`src/rtl/sd_pkg.sv`:
```
// rtl/sd_pkg.sv - signed-digit encodings, mode codes, FSM states and digit helpers
package sd_pkg;

  localparam logic [1:0] SD_ZERO = 2'b00;
  localparam logic [1:0] SD_POS  = 2'b10;
  localparam logic [1:0] SD_NEG  = 2'b01;

  localparam logic [1:0] MODE_ADD  = 2'b00;
  localparam logic [1:0] MODE_SUB  = 2'b01;
  localparam logic [1:0] MODE_LOAD = 2'b10;
  localparam logic [1:0] MODE_CLR  = 2'b11;

  typedef enum logic [1:0] {
    ST_IDLE = 2'd0,
    ST_CONV = 2'd1,
    ST_DONE = 2'd2
  } state_e;

  function automatic logic [1:0] sd_neg(input logic [1:0] d);
    return {d[0], d[1]};
  endfunction

  // The illegal code 11 reads as zero here.
  function automatic logic signed [2:0] sd_val(input logic [1:0] d);
    case (d)
      SD_POS:  return 3'sd1;
      SD_NEG:  return -3'sd1;
      default: return 3'sd0;
    endcase
  endfunction

  function automatic logic [1:0] sd_enc(input logic signed [2:0] v);
    if (v > 0) return SD_POS;
    if (v < 0) return SD_NEG;
    return SD_ZERO;
  endfunction

endpackage

```
`src/rtl/sd_accum_conv_if.sv`:
```
// rtl/sd_accum_conv_if.sv - operand, conversion and status bundle of the accumulator
interface sd_accum_conv_if #(parameter int N = 8);

  logic           in_valid;
  logic           in_ready;
  logic [1:0]     in_mode;
  logic [2*N-1:0] in_op;
  logic           conv_req;
  logic           conv_busy;
  logic           out_valid;
  logic           out_ready;
  logic [N:0]     out_data;
  logic [2*N-1:0] acc_sd;
  logic           ovf;
  logic           sd_err;

  modport master (
    output in_valid, in_mode, in_op, conv_req, out_ready,
    input  in_ready, conv_busy, out_valid, out_data, acc_sd, ovf, sd_err
  );

  modport slave (
    input  in_valid, in_mode, in_op, conv_req, out_ready,
    output in_ready, conv_busy, out_valid, out_data, acc_sd, ovf, sd_err
  );

endinterface

```
`src/rtl/sd_digit_cell.sv`:
```
// rtl/sd_digit_cell.sv - carry-free signed-digit adder cell, x + y = 2*tout + w, s = w + tin
module sd_digit_cell
  import sd_pkg::*;
(
  input  logic [1:0] x,
  input  logic [1:0] y,
  input  logic [1:0] tin,
  input  logic       lin,
  output logic [1:0] s,
  output logic [1:0] tout,
  output logic       lout
);

  logic signed [2:0] p;
  logic signed [2:0] t;
  logic signed [2:0] w;

  // lin says the incoming transfer is in {-1,0}; otherwise it is in {0,+1}.
  always_comb begin
    p = sd_val(x) + sd_val(y);
    t = 3'sd0;
    w = 3'sd0;
    case (p)
      3'sd2:  t = 3'sd1;
      -3'sd2: t = -3'sd1;
      3'sd1: begin
        if (lin) begin
          w = 3'sd1;
        end else begin
          t = 3'sd1;
          w = -3'sd1;
        end
      end
      -3'sd1: begin
        if (lin) begin
          t = -3'sd1;
          w = 3'sd1;
        end else begin
          w = -3'sd1;
        end
      end
      default: ;
    endcase
    s    = sd_enc(w + sd_val(tin));
    tout = sd_enc(t);
  end

  assign lout = (x == SD_NEG) | (y == SD_NEG);

endmodule

```
`src/rtl/sd_accum_conv.sv`:
```
// rtl/sd_accum_conv.sv - signed-digit accumulator with chunked two's-complement conversion
module sd_accum_conv
  import sd_pkg::*;
#(
  parameter int N     = 8,
  parameter int CHUNK = 2
) (
  input logic          clk,
  input logic          rst_n,
  sd_accum_conv_if.slave bus
);

  localparam int NCH = N / CHUNK;
  localparam int CW  = (NCH > 1) ? $clog2(NCH) : 1;

  state_e         state_q, state_d;
  logic [2*N-1:0] acc_q, acc_d;
  logic           ovf_q, ovf_d;
  logic           err_q, err_d;
  logic [N-1:0]   p_q, p_d;
  logic [N-1:0]   m_q, m_d;
  logic           borrow_q, borrow_d;
  logic [CW-1:0]  cnt_q, cnt_d;
  logic [N:0]     out_q, out_d;

  logic [2*N-1:0] op_clean;
  logic [2*N-1:0] y_op;
  logic [2*N-1:0] sum;
  logic [2*N-1:0] folded;
  logic [2*N+1:0] tk;
  logic [N:0]     lk;
  logic           lk_top_unused;
  logic           op_err;
  logic           fold_ovf;
  logic [N-1:0]   p_snap;
  logic [N-1:0]   m_snap;
  logic [CHUNK:0] diff;

  always_comb begin
    op_clean = '0;
    y_op     = '0;
    op_err   = 1'b0;
    p_snap   = '0;
    m_snap   = '0;
    for (int i = 0; i < N; i++) begin
      if (bus.in_op[2*i +: 2] == 2'b11) op_err = 1'b1;
      else op_clean[2*i +: 2] = bus.in_op[2*i +: 2];
      y_op[2*i +: 2] = (bus.in_mode == MODE_SUB) ? sd_neg(op_clean[2*i +: 2])
                                                 : op_clean[2*i +: 2];
      p_snap[i] = acc_q[2*i+1];
      m_snap[i] = acc_q[2*i];
    end
  end

  assign tk[1:0]       = SD_ZERO;
  assign lk[0]         = 1'b0;
  assign lk_top_unused = lk[N];

  for (genvar gi = 0; gi < N; gi++) begin : g_cell
    sd_digit_cell u_cell (
      .x    (acc_q[2*gi +: 2]),
      .y    (y_op[2*gi +: 2]),
      .tin  (tk[2*gi +: 2]),
      .lin  (lk[gi]),
      .s    (sum[2*gi +: 2]),
      .tout (tk[2*gi+2 +: 2]),
      .lout (lk[gi+1])
    );
  end

  // A top transfer opposite to the MSB digit collapses into that digit exactly.
  always_comb begin
    folded   = sum;
    fold_ovf = 1'b0;
    if (tk[2*N+1:2*N] != SD_ZERO) begin
      if (sum[2*N-1:2*N-2] == sd_neg(tk[2*N+1:2*N])) folded[2*N-1:2*N-2] = tk[2*N+1:2*N];
      else fold_ovf = 1'b1;
    end
  end

  always_comb begin
    state_d  = state_q;
    acc_d    = acc_q;
    ovf_d    = ovf_q;
    err_d    = err_q;
    p_d      = p_q;
    m_d      = m_q;
    borrow_d = borrow_q;
    cnt_d    = cnt_q;
    out_d    = out_q;
    diff     = {1'b0, p_q[CHUNK-1:0]} - {1'b0, m_q[CHUNK-1:0]} - {{CHUNK{1'b0}}, borrow_q};
    case (state_q)
      ST_IDLE: begin
        if (bus.conv_req) begin
          p_d      = p_snap;
          m_d      = m_snap;
          borrow_d = 1'b0;
          cnt_d    = '0;
          state_d  = ST_CONV;
        end else if (bus.in_valid) begin
          case (bus.in_mode)
            MODE_ADD, MODE_SUB: begin
              acc_d = folded;
              ovf_d = ovf_q | fold_ovf;
              err_d = err_q | op_err;
            end
            MODE_LOAD: begin
              acc_d = op_clean;
              err_d = err_q | op_err;
            end
            default: begin
              acc_d = '0;
              ovf_d = 1'b0;
              err_d = 1'b0;
            end
          endcase
        end
      end
      ST_CONV: begin
        // Result chunks shift in from the top so the first (LSB) chunk lands at bit 0.
        out_d    = {diff[CHUNK], diff[CHUNK-1:0], out_q[N-1:CHUNK]};
        borrow_d = diff[CHUNK];
        p_d      = p_q >> CHUNK;
        m_d      = m_q >> CHUNK;
        if (cnt_q == CW'(NCH - 1)) state_d = ST_DONE;
        else cnt_d = cnt_q + 1'b1;
      end
      ST_DONE: begin
        if (bus.out_ready) state_d = ST_IDLE;
      end
      default: state_d = ST_IDLE;
    endcase
  end

  always_ff @(posedge clk or negedge rst_n) begin
    if (!rst_n) begin
      state_q  <= ST_IDLE;
      acc_q    <= '0;
      ovf_q    <= 1'b0;
      err_q    <= 1'b0;
      p_q      <= '0;
      m_q      <= '0;
      borrow_q <= 1'b0;
      cnt_q    <= '0;
      out_q    <= '0;
    end else begin
      state_q  <= state_d;
      acc_q    <= acc_d;
      ovf_q    <= ovf_d;
      err_q    <= err_d;
      p_q      <= p_d;
      m_q      <= m_d;
      borrow_q <= borrow_d;
      cnt_q    <= cnt_d;
      out_q    <= out_d;
    end
  end

  assign bus.in_ready  = (state_q == ST_IDLE) & ~bus.conv_req;
  assign bus.conv_busy = (state_q != ST_IDLE);
  assign bus.out_valid = (state_q == ST_DONE);
  assign bus.out_data  = out_q;
  assign bus.acc_sd    = acc_q;
  assign bus.ovf       = ovf_q;
  assign bus.sd_err    = err_q;

endmodule

```
`src/flat_wrapper.sv`:
```
// flat-port wrapper written by rule: the top's interface ports become plain ports
module sd_accum_conv_flat import sd_pkg::*;
#(
  parameter int N     = 8,
  parameter int CHUNK = 2
)
  (clk, rst_n, bus_in_valid, bus_in_mode, bus_in_op, bus_conv_req, bus_out_ready, bus_in_ready, bus_conv_busy, bus_out_valid, bus_out_data, bus_acc_sd, bus_ovf, bus_sd_err);
  sd_accum_conv_if #(.N(N)) bus_i ();
  input logic clk;
  input logic rst_n;
  input wire logic [$bits(bus_i.in_valid)-1:0] bus_in_valid;
  input wire logic [$bits(bus_i.in_mode)-1:0] bus_in_mode;
  input wire logic [$bits(bus_i.in_op)-1:0] bus_in_op;
  input wire logic [$bits(bus_i.conv_req)-1:0] bus_conv_req;
  input wire logic [$bits(bus_i.out_ready)-1:0] bus_out_ready;
  output wire logic [$bits(bus_i.in_ready)-1:0] bus_in_ready;
  output wire logic [$bits(bus_i.conv_busy)-1:0] bus_conv_busy;
  output wire logic [$bits(bus_i.out_valid)-1:0] bus_out_valid;
  output wire logic [$bits(bus_i.out_data)-1:0] bus_out_data;
  output wire logic [$bits(bus_i.acc_sd)-1:0] bus_acc_sd;
  output wire logic [$bits(bus_i.ovf)-1:0] bus_ovf;
  output wire logic [$bits(bus_i.sd_err)-1:0] bus_sd_err;
  assign bus_i.in_valid = bus_in_valid;
  assign bus_i.in_mode = bus_in_mode;
  assign bus_i.in_op = bus_in_op;
  assign bus_i.conv_req = bus_conv_req;
  assign bus_i.out_ready = bus_out_ready;
  assign bus_in_ready = bus_i.in_ready;
  assign bus_conv_busy = bus_i.conv_busy;
  assign bus_out_valid = bus_i.out_valid;
  assign bus_out_data = bus_i.out_data;
  assign bus_acc_sd = bus_i.acc_sd;
  assign bus_ovf = bus_i.ovf;
  assign bus_sd_err = bus_i.sd_err;
  sd_accum_conv #(.N(N), .CHUNK(CHUNK)) u_core (.clk(clk), .rst_n(rst_n), .bus(bus_i));
endmodule
```
`config.mk`:
```
export PLATFORM = ihp-sg13g2
export DESIGN_NAME = sd_accum_conv_flat
export DESIGN_NICKNAME = d
export VERILOG_FILES = /design/src/rtl/sd_pkg.sv /design/src/rtl/sd_accum_conv_if.sv /design/src/rtl/sd_digit_cell.sv /design/src/rtl/sd_accum_conv.sv /design/src/flat_wrapper.sv
export SDC_FILE = /design/constraint.sdc
export NUM_CORES = 1
export LEC_CHECK = 0
export ABC_CLOCK_PERIOD_IN_PS = 1400
export BUFFER_PORTS_ARGS = -buffer_cell sg13g2_buf_2
export CORE_ASPECT_RATIO = 1.4
export CORE_UTILIZATION = 45
export DETAILED_ROUTE_END_ITERATION = 8
export GPL_ROUTABILITY_DRIVEN = 0
export HOLD_SLACK_MARGIN = 0.02
export PLACE_DENSITY = 0.74
export RECOVER_POWER = 50
export SYNTH_ARGS = -nofsm -noshare
export SYNTH_HDL_FRONTEND = slang
export SYNTH_SLANG_ARGS = --single-unit
```
`constraint.sdc`:
```
create_clock -name clk -period 1.4 [get_ports clk]
set_input_delay 0.21 -clock clk [delete_from_list [all_inputs] [get_ports clk]]
set_output_delay 0.21 -clock clk [all_outputs]
set_load 0.01 [all_outputs]
```
Word level (Yosys, flattened, before mapping)
Index checks and enable logic that the tools add are counted.

operators by class
  add/sub/neg operators = 18
  magnitude comparators = 32
  equal/unequal tests = 96
  muxes and demuxes = 216
  bitwise logic cells = 12
  reduce and logical (&&, ||, !) cells = 21

operator list
  operator            count
  $mux 2              87
  $pmux 3 s2          24
  $pmux 3 s4          7
  $eq 2x2->1 const B  34
  $mux 1              67
  $mux 3              22
  $eq 2x1->1 const B  25
  $eq 3x3->1 const B  16
  $gt 3x1->1 const B  16
  $lt 3x1->1 const B  16
  $add 3x3->3         15
  $pmux 16 s2         1
  $pmux 8 s2          2
  $eq 3x1->1 const B  8
  $eq 3x2->1 const B  8
  $reduce_or 2->1     10
  $mux 8              2
  $or 1x1->1          9
  $reduce_and 3->1    3
  $ne 2x2->1 const B  3
  $pmux 2 s3          1
  $reduce_bool 2->1   3
  $logic_not 2->1     2
  $pmux 1 s2          2
  11 further kinds    12

storage, ports and cells
  register bits after elaboration = 48
  input bits = 23
  output and inout port bits = 30
  word-level logic and storage cells = 404

Depth between registers and ports, before layout
Gate-level depths: netlist of run 1.

  depth after elaboration = 26
  gate-level depth with buffers = 12
  depth with buffers taken out = 8

Modules after synthesis
A second synthesis of run 1 with hierarchy kept.

unflattened totals
  cells, all modules = 458
  area total of the unflattened synthesis = 6545.4 um^2

modules (own cells, without submodules)
  module         instances  cells each  area each (um^2)  seq. area each (um^2)
  sd_accum_conv  1          274         4701.9            2351.5
  sd_digit_cell  8          23          230.4             0.0

Least setup slack after synthesis of run 1
OpenSTA, ideal clock, no wires.

  path type = input to register
  start = in bus_in_mode[1]
  end = reg u_core.ovf_q (netlist: u_core.bus.ovf)
  library setup time = 0.138 ns
  data arrival time = 1.306 ns
  required time = 1.262 ns
  path slack = -0.043 ns
  stages on the path = 10
  buffers on the path = 2
  cells stage by stage = buf_16 nor2b_2 buf_8 mux2_2 a221oi_1 nor3_2 nand3_1 xor2_1 a21o_1 a221oi_1

between the ends
  word-level cells in the longest chain between the ends = 25
  elaborated cells between the ends (all ways) = 71
  those cells by class = add/sub (3); order compare (6); eq/ne (18); mux (35); bitwise (4); reduce/logical (5)

RTL lines
  element                                          line                                       RTL
  start: declaration                               flat_wrapper.sv:12                         input wire logic [$bits(bus_i.in_mode)-1:0] bus_in_mode;
  $eq 2x1->1                                       sd_accum_conv.sv:48, sd_accum_conv.sv:101
  $mux 2                                           sd_accum_conv.sv:48                        y_op[2*i +: 2] = (bus.in_mode == MODE_SUB) ? sd_neg(op_clean[2*i +: 2])
  $eq 2x1->1 / $eq 2x2->1 (equally long branches)  sd_pkg.sv:25, sd_digit_cell.sv:48
  $pmux 3 s2                                       sd_pkg.sv:25                               case (d)
  $add 3x3->3                                      sd_digit_cell.sv:20                        p = sd_val(x) + sd_val(y);
  $eq 3x3->1 (tied with other cells)               sd_digit_cell.sv:23                        case (p)
  $pmux 3 s4                                       sd_digit_cell.sv:23
  $lt 3x1->1                                       sd_pkg.sv:34                               if (v < 0) return SD_NEG;
  [... 8 more ...]                                 n/a
  $mux 1 (2 in a row)                              sd_pkg.sv:34
  $mux 2                                           sd_pkg.sv:35                               return SD_ZERO;
  $mux 2                                           sd_pkg.sv:34
  $eq 2x2->1                                       sd_accum_conv.sv:76                        if (sum[2*N-1:2*N-2] == sd_neg(tk[2*N+1:2*N])) folded[2*N-1:2*N-2] = tk[2*N+1:2*N];
  $mux 1                                           sd_accum_conv.sv:76
  $mux 1                                           sd_accum_conv.sv:75                        if (tk[2*N+1:2*N] != SD_ZERO) begin
  $or 1x1->1                                       sd_accum_conv.sv:104                       ovf_d = ovf_q | fold_ovf;
  $pmux 1 s2                                       sd_accum_conv.sv:101                       case (bus.in_mode)
  end signal: assignment                           sd_accum_conv.sv:149                       ovf_q <= ovf_d;
  end: declaration                                 sd_accum_conv.sv:18                        logic ovf_q, ovf_d;

Parallel ways exist; a longest one is shown, timed or not. The select of a mux whose other input is x is not followed.
A chain may end at the register's enable or synchronous reset.

Worst setup path after layout of run 1
  start = in bus_in_mode[0]
  end = reg u_core.ovf_q (netlist: u_core.bus.ovf)

The elaborated chain is that of the path after synthesis.

==> results of run 1 <==
==> cell type report <==
cell class	instances	share of cell area
Sequential cell	48	0.289
Timing Repair Buffer	169	0.168
Clock buffer	9	0.0261
Inverter	21	0.0143
Multi-Input combinational cell	402	0.503
==> sequential cells by signal (all words and copies together), names as in the netlist <==
name and count:
u_core.bus.acc_sd 16, u_core.bus.out_data 9, u_core.m_q 8, u_core.p_q 8, u_core.cnt_q 2, u_core.state_q 2
u_core.borrow_q 1, u_core.bus.ovf 1, u_core.bus.sd_err 1
==> cell usage after synthesis (17+ instances only) <==
library cell and instances:
and2_1 18, nand2_1 51, a221oi_1 17, buf_1 26
o21ai_1 62, a22oi_1 18, xnor2_1 17, nor2b_1 26
nand2b_1 28, a21oi_1 45, mux2_1 21, inv_1 21
dfrbpq_1 48, nor2_1 44
==> kinds of logic after synthesis <==
group,Yosys count
XOR/XNOR,23
flip-flops,48
buffers and inverters,53
AO/OA/AOI/OAI,156
AND/OR/NAND/NOR,200
multiplexers,23
==> routing by layer <==
layer,up-vias,global-route usage,wire length (um)
Metal5,-,0,0
Metal4,0,0.00602,994
Metal3,184,0.115,5970
Metal2,1857,0.230,8480
Metal1,2081,-,-
==> critical path, cell delays in order <==
cell      delay (ns)
buf_16          0.05
nor2b_2         0.15
buf_2           0.11
mux2_2          0.19
buf_1           0.09
and4_1          0.09
nor3_2          0.08
nand3_1         0.15
xor2_1          0.14
a21o_1          0.13
a221oi_1        0.12
==> worst min path at each step <==
stage | from | endpoint | slack (ns) | depth (start not counted)
final | bus_out_ready | u_core.state_q[1] | 0.25 | 3
after global routing | bus_out_ready | u_core.state_q[1] | 0.23 | 3
after CTS | rst_n | u_core.bus.acc_sd[5] | 0.22 | 1
after detailed placement | u_core.p_q[3] | u_core.p_q[3] | 0.28 | 2
after global placement | u_core.m_q[3] | u_core.m_q[3] | 0.27 | 2
after floorplan | u_core.m_q[2] | u_core.m_q[2] | 0.26 | 2
==> metrics by stage <==
stage | cell area, um2 | total power [mW] | setup TNS [ns] | std cells
3_3_place_gp | 7780 | 6.29 | -1.66 | 631
5_1_grt | 8140 | 7.83 | -0.663 | 649
4_1_cts | 8110 | 7.28 | -0.0266 | 647
3_5_place_dp | 7780 | 6.43 | -2.51 | 631
2_1_floorplan | 6840 | 5.27 | -0.0243 | 503
6_report | 8140 | 7.32 | -0.206 | 649
==> what timing repair did <==
item	4_1_cts	5_1_grt
endpoints found under the setup margin	5	14
setup buffers	7	4
gates cloned	0	0
resized for setup	8	12
pin swaps	10	15
==> report_power, final <==
part | switching (mW) | total (mW) | internal, mW
combinational | 1.91 | 3.49 | 1.58
sequential | 0.335 | 3.02 | 2.69
clock | 0.331 | 0.803 | 0.472
total | 2.58 | 7.32 | 4.74
==> flow_metrics.tcl, run 1 <==
set metrics [dict create \
    drtPass1Iterations 5 \
    ir_drop_v 0.0131 \
    endpoint "u_core.bus.ovf" \
    p_leak_nw 461 \
    skew_ns 0.00357 \
    hold_class "input pin to flop" \
    multi_input_area_um2 4100 \
    antenna_found_initial 0 \
    syn_avg_cell_area_um2 13.6 \
    pre_cts_ws_ns -0.268 \
    timing.rr.start "u_core.bus.acc_sd[13]" \
    die-area_um2 25200 \
    cap_violations 0 \
    nets 674 \
    yosys-top-cells-area "dfrbpq_1, o21ai_1, a21oi_1" \
    cts_hold_buf 0 \
    setup_viol 4 \
    drcViolationCount 0 \
    die_w_um 139 \
    drv_fanout 0 \
    startpoint "bus_in_mode[0]" \
    mostFrequentLayoutCells "buf_1, o21ai_1, nand2_1, buf_2, dfrbpq_1" \
    syn_inst 503 \
    num_tap_cells 0 \
    hold_slack_ns 0.250 \
    worst-path-max-fanout 5 \
    reg2reg_slack_ns 0.02 \
    ios 53 \
    synth_area_um2 6830 \
    synth-seq-cells 48 \
    start_util 0.459 \
    final_common_cell "buf_1" \
    grt_pass1_wl_um 24600 \
    place_hpwl_um 12400 \
    num_vias 4122 \
    grt_usage 0.0840 \
    hold_violations 0 \
    critPathRequiredTime_ns 1.43 \
    viasPerCell 6.35 \
    finalCritPeriodShare 1.06 \
    num-fill-cells 866 \
    first_global_vias 3919 \
    grt.overflow.total 0 \
    cp.arrival_ns 1.52 \
    synth_compound_area_frac 0.233 \
    finalMaxSlewViolations 0 \
    maxSlewHeadroom 0.898 \
    p_per_area_nw_per_um2 898 \
    synth.top_cell.area_share 0.344 \
    period_minus_slack_ns 1.49 \
    max_freq_mhz 672 \
    die_h_um 181 \
    synth_comb_area_leader "simple AND/OR/NAND/NOR gates" \
    rows 38 \
    wire_per_inst_um 23.8 \
    violations "negative setup slack" \
    synth-seq-area-share 0.344 \
    n_antenna_cell 0 \
    grt_start_max_net_pins 9 \
    numCtsBuffers 9 \
    worst_slack_ns -0.0880 \
    drt-total-wl_um 15400 \
    coreArea_um2 14900 \
    h-tree-depth 3 \
    cts_tree "built" \
    drive_gt1_frac 0.119 \
    cts_root_buffer "buf_8" \
    synth_ff_type "dfrbpq_1" \
    syn_nets 526 \
    synth_xor_area_frac 0.0489 \
    outcome "finished, violations left" \
    ant_nets 0 \
    synth.largest_area_cell "dfrbpq_1" \
    worst_pin_slew_ns 0.257 \
    regArea_um2 2350 \
    clk_pin_slew_ns 0.03 \
    clk_path_buf_depth 2 \
    yosysWarnings 1 \
    rsz0062_at_grt "true" \
    final_util 0.547 \
    drt_iter0_markers 330 \
    synthSimpleGateAreaFrac 0.248 \
    critPathCaptureType "flop" \
    clk_latency_ns 0.17 \
    reg2reg_depth 8 \
    rr_endpoint "u_core.bus.ovf" \
    crit_type "input pin to flop" \
    synth_cell_types 31 \
    portBuffers 52 \
    areaGrowthSynthToFinish_pct 19.2 \
    numClockSinks 48 \
    startpoint_type "input pin" \
    synthMuxAreaShare 0.0616 \
]
No activity file was read; power rests on OpenSTA's default activity.
==> run 2, diff against run 1 <==
--- a/config.mk
+++ b/config.mk
@@ -5,14 +5,14 @@
 export SDC_FILE = /design/constraint.sdc
 export NUM_CORES = 1
 export LEC_CHECK = 0
-export ABC_CLOCK_PERIOD_IN_PS = 1400
+export ABC_CLOCK_PERIOD_IN_PS = 1700
 export BUFFER_PORTS_ARGS = -buffer_cell sg13g2_buf_2
 export CORE_ASPECT_RATIO = 1.4
 export CORE_UTILIZATION = 45
 export DETAILED_ROUTE_END_ITERATION = 8
 export GPL_ROUTABILITY_DRIVEN = 0
 export HOLD_SLACK_MARGIN = 0.02
-export PLACE_DENSITY = 0.74
+export PLACE_DENSITY = 0.72
 export RECOVER_POWER = 50
 export SYNTH_ARGS = -nofsm -noshare
 export SYNTH_HDL_FRONTEND = slang
==> constraint.sdc (replaced) <==
create_clock -name clk -period 1.7 [get_ports clk]
set_input_delay 0.255 -clock clk [delete_from_list [all_inputs] [get_ports clk]]
set_output_delay 0.255 -clock clk [all_outputs]
set_load 0.01 [all_outputs]
==> run 2 against run 1 <==
  * The run now ends clean
  * Cell count down 9.2%
  * Core utilization is 3.7 points lower
  * Count of clock-buffer cells in the layout stayed put
  * Worst hold slack better by 0.023 ns
  * Total power decreased by 21%
  * Routed wire length is 6.5% lower
  * Clock power down 17%
  * Sequential power is 17% lower
  * Worst setup slack better by 0.26 ns
  * Critical path type unchanged
  * Largest power group unchanged
  * Highest routed layer unchanged
==> flow_metrics.tcl, run 2 (same netlist as run 1, synthesis figures left out) <==
set metrics [dict create \
    finalMaxSlewViolations 0 \
    areaGrowthSynthToFinish_pct 11.1 \
    nets 614 \
    hold_slack_ns 0.272 \
    num_tap_cells 0 \
    drcViolationCount 0 \
    die-area_um2 25200 \
    cts_tree "built" \
    pre_cts_ws_ns -0.0273 \
    grt.overflow.total 0 \
    dr_wl_metal3_um 5880 \
    period_minus_slack_ns 1.53 \
    num_vias 3854 \
    first_global_vias 3684 \
    start_util 0.459 \
    worst-path-max-fanout 8 \
    ios 53 \
    rows 38 \
    cts_hold_buf 0 \
    numCtsBuffers 9 \
    coreArea_um2 14900 \
    worst_path_most_repeated_cell "buf_2" \
    p_per_area_nw_per_um2 760 \
    skew_ns 0.00408 \
    use_metal2 0.216 \
    setup-tns-final_ns 0 \
    hold_class "input pin to flop" \
    cp.arrival_ns 1.57 \
    numClockSinks 48 \
    critPathSlowestCell "mux2_1" \
    critPathCaptureType "flop" \
    use_metal3 0.111 \
    outcome "complete, no violations" \
    ctsResizeCount 0 \
    cts_root_buffer "buf_8" \
    path_cells "buf_2 > nor2b_2 > buf_8 > buf_2 > mux2_1 > nor3_1 > nor3_2 > buf_1 > nand3b_1 > a21o_1 > a22oi_1" \
    grt_start_max_net_pins 9 \
    grt_use_metal4 0.00383 \
    startpoint_type "input pin" \
    max_freq_mhz 655 \
    maxSlewHeadroom 0.849 \
    worst_pin_slew_ns 0.379 \
    ant_nets 0 \
    viasPerCell 6.54 \
    die_w_um 139 \
    grt_usage 0.0797 \
    slowest_delay_ns 0.22 \
    n_antenna_cell 0 \
    worst_slack_ns 0.173 \
    clk_path_buf_depth 2 \
    rsz0062_at_grt "false" \
    p_leak_nw 491 \
    cap_violations 0 \
    crit_type "input pin to flop" \
    grt.busiest_layer "Metal2" \
    drt_iter0_markers 341 \
    mostFrequentLayoutCells "buf_1, o21ai_1, nand2_1, dfrbpq_1, a21oi_1" \
    cts_setup_buffers 0 \
    drv_fanout 0 \
    num-fill-cells 888 \
    critPathRequiredTime_ns 1.75 \
    finalCritPeriodShare 0.898 \
    portBuffers 52 \
    final_util 0.510 \
    antenna_found_initial 0 \
    metal2_length_um 7810 \
    final_common_cell "buf_1" \
    drt-total-wl_um 14400 \
    drive_gt1_frac 0.0917 \
    largest_reg_flops 16 \
    die_h_um 181 \
    grt_pass1_wl_um 23200 \
    clk_latency_ns 0.18 \
    wire_per_inst_um 24.5 \
    metal4_length_um 746 \
    clk_pin_slew_ns 0.03 \
    ir_drop_v 0.0108 \
    h-tree-depth 3 \
    place_hpwl_um 11800 \
    hold_violations 0 \
    drtPass1Iterations 4 \
    setup_viol 0 \
]
run 2: power by group:
| group | switching (mW) | internal, mW |
|---|---|---|
| sequential | 0.286 | 2.21 |
| clock | 0.274 | 0.389 |
| combinational | 1.46 | 1.15 |
run 2: layer usage:
metal,share of wire,up-vias
Metal5,0,-
Metal4,0.052,0
Metal3,0.41,124
Metal2,0.54,1769
Metal1,-,1961
run 2: worst max-delay path, delay by kind of cell:
family	cells	cell delay, ns
buffers and inverters	4	0.38
AND/OR/NAND/NOR	4	0.52
AO/OA/AOI/OAI	2	0.20
multiplexers	1	0.22
run 2: layout make-up:
cell class,count,area [um2],share of cell area
Sequential cell,48,2350,0.310
Multi-Input combinational cell,402,4040,0.532
Inverter,21,114,0.0151
Clock buffer,9,212,0.0280
Timing Repair Buffer,109,878,0.116
run 2: through the flow:
stage,instances,cell area (um2),power [mW]
floorplan,503,6830,4.34
global placement,580,7410,5.06
detailed placement,580,7410,5.15
CTS,589,7620,5.83
global route,589,7600,6.17
finish,589,7600,5.77
run 2: worst paths after layout:
check | start | end | slack [ns] | cells after the start
worst max-delay path | bus_in_mode[0] | u_core.bus.acc_sd[14] | 0.17 | 11
worst min-delay path | bus_out_ready | u_core.state_q[1] | 0.27 | 3
worst max register to register | u_core.bus.acc_sd[11] | u_core.bus.ovf | 0.25 | 8
worst min register to register | u_core.m_q[2] | u_core.m_q[2] | 0.29 | 2
max in group asynchronous | rst_n | u_core.bus.out_data[1] | 0.85 | 3
min in group asynchronous | rst_n | u_core.bus.sd_err | 0.37 | 1
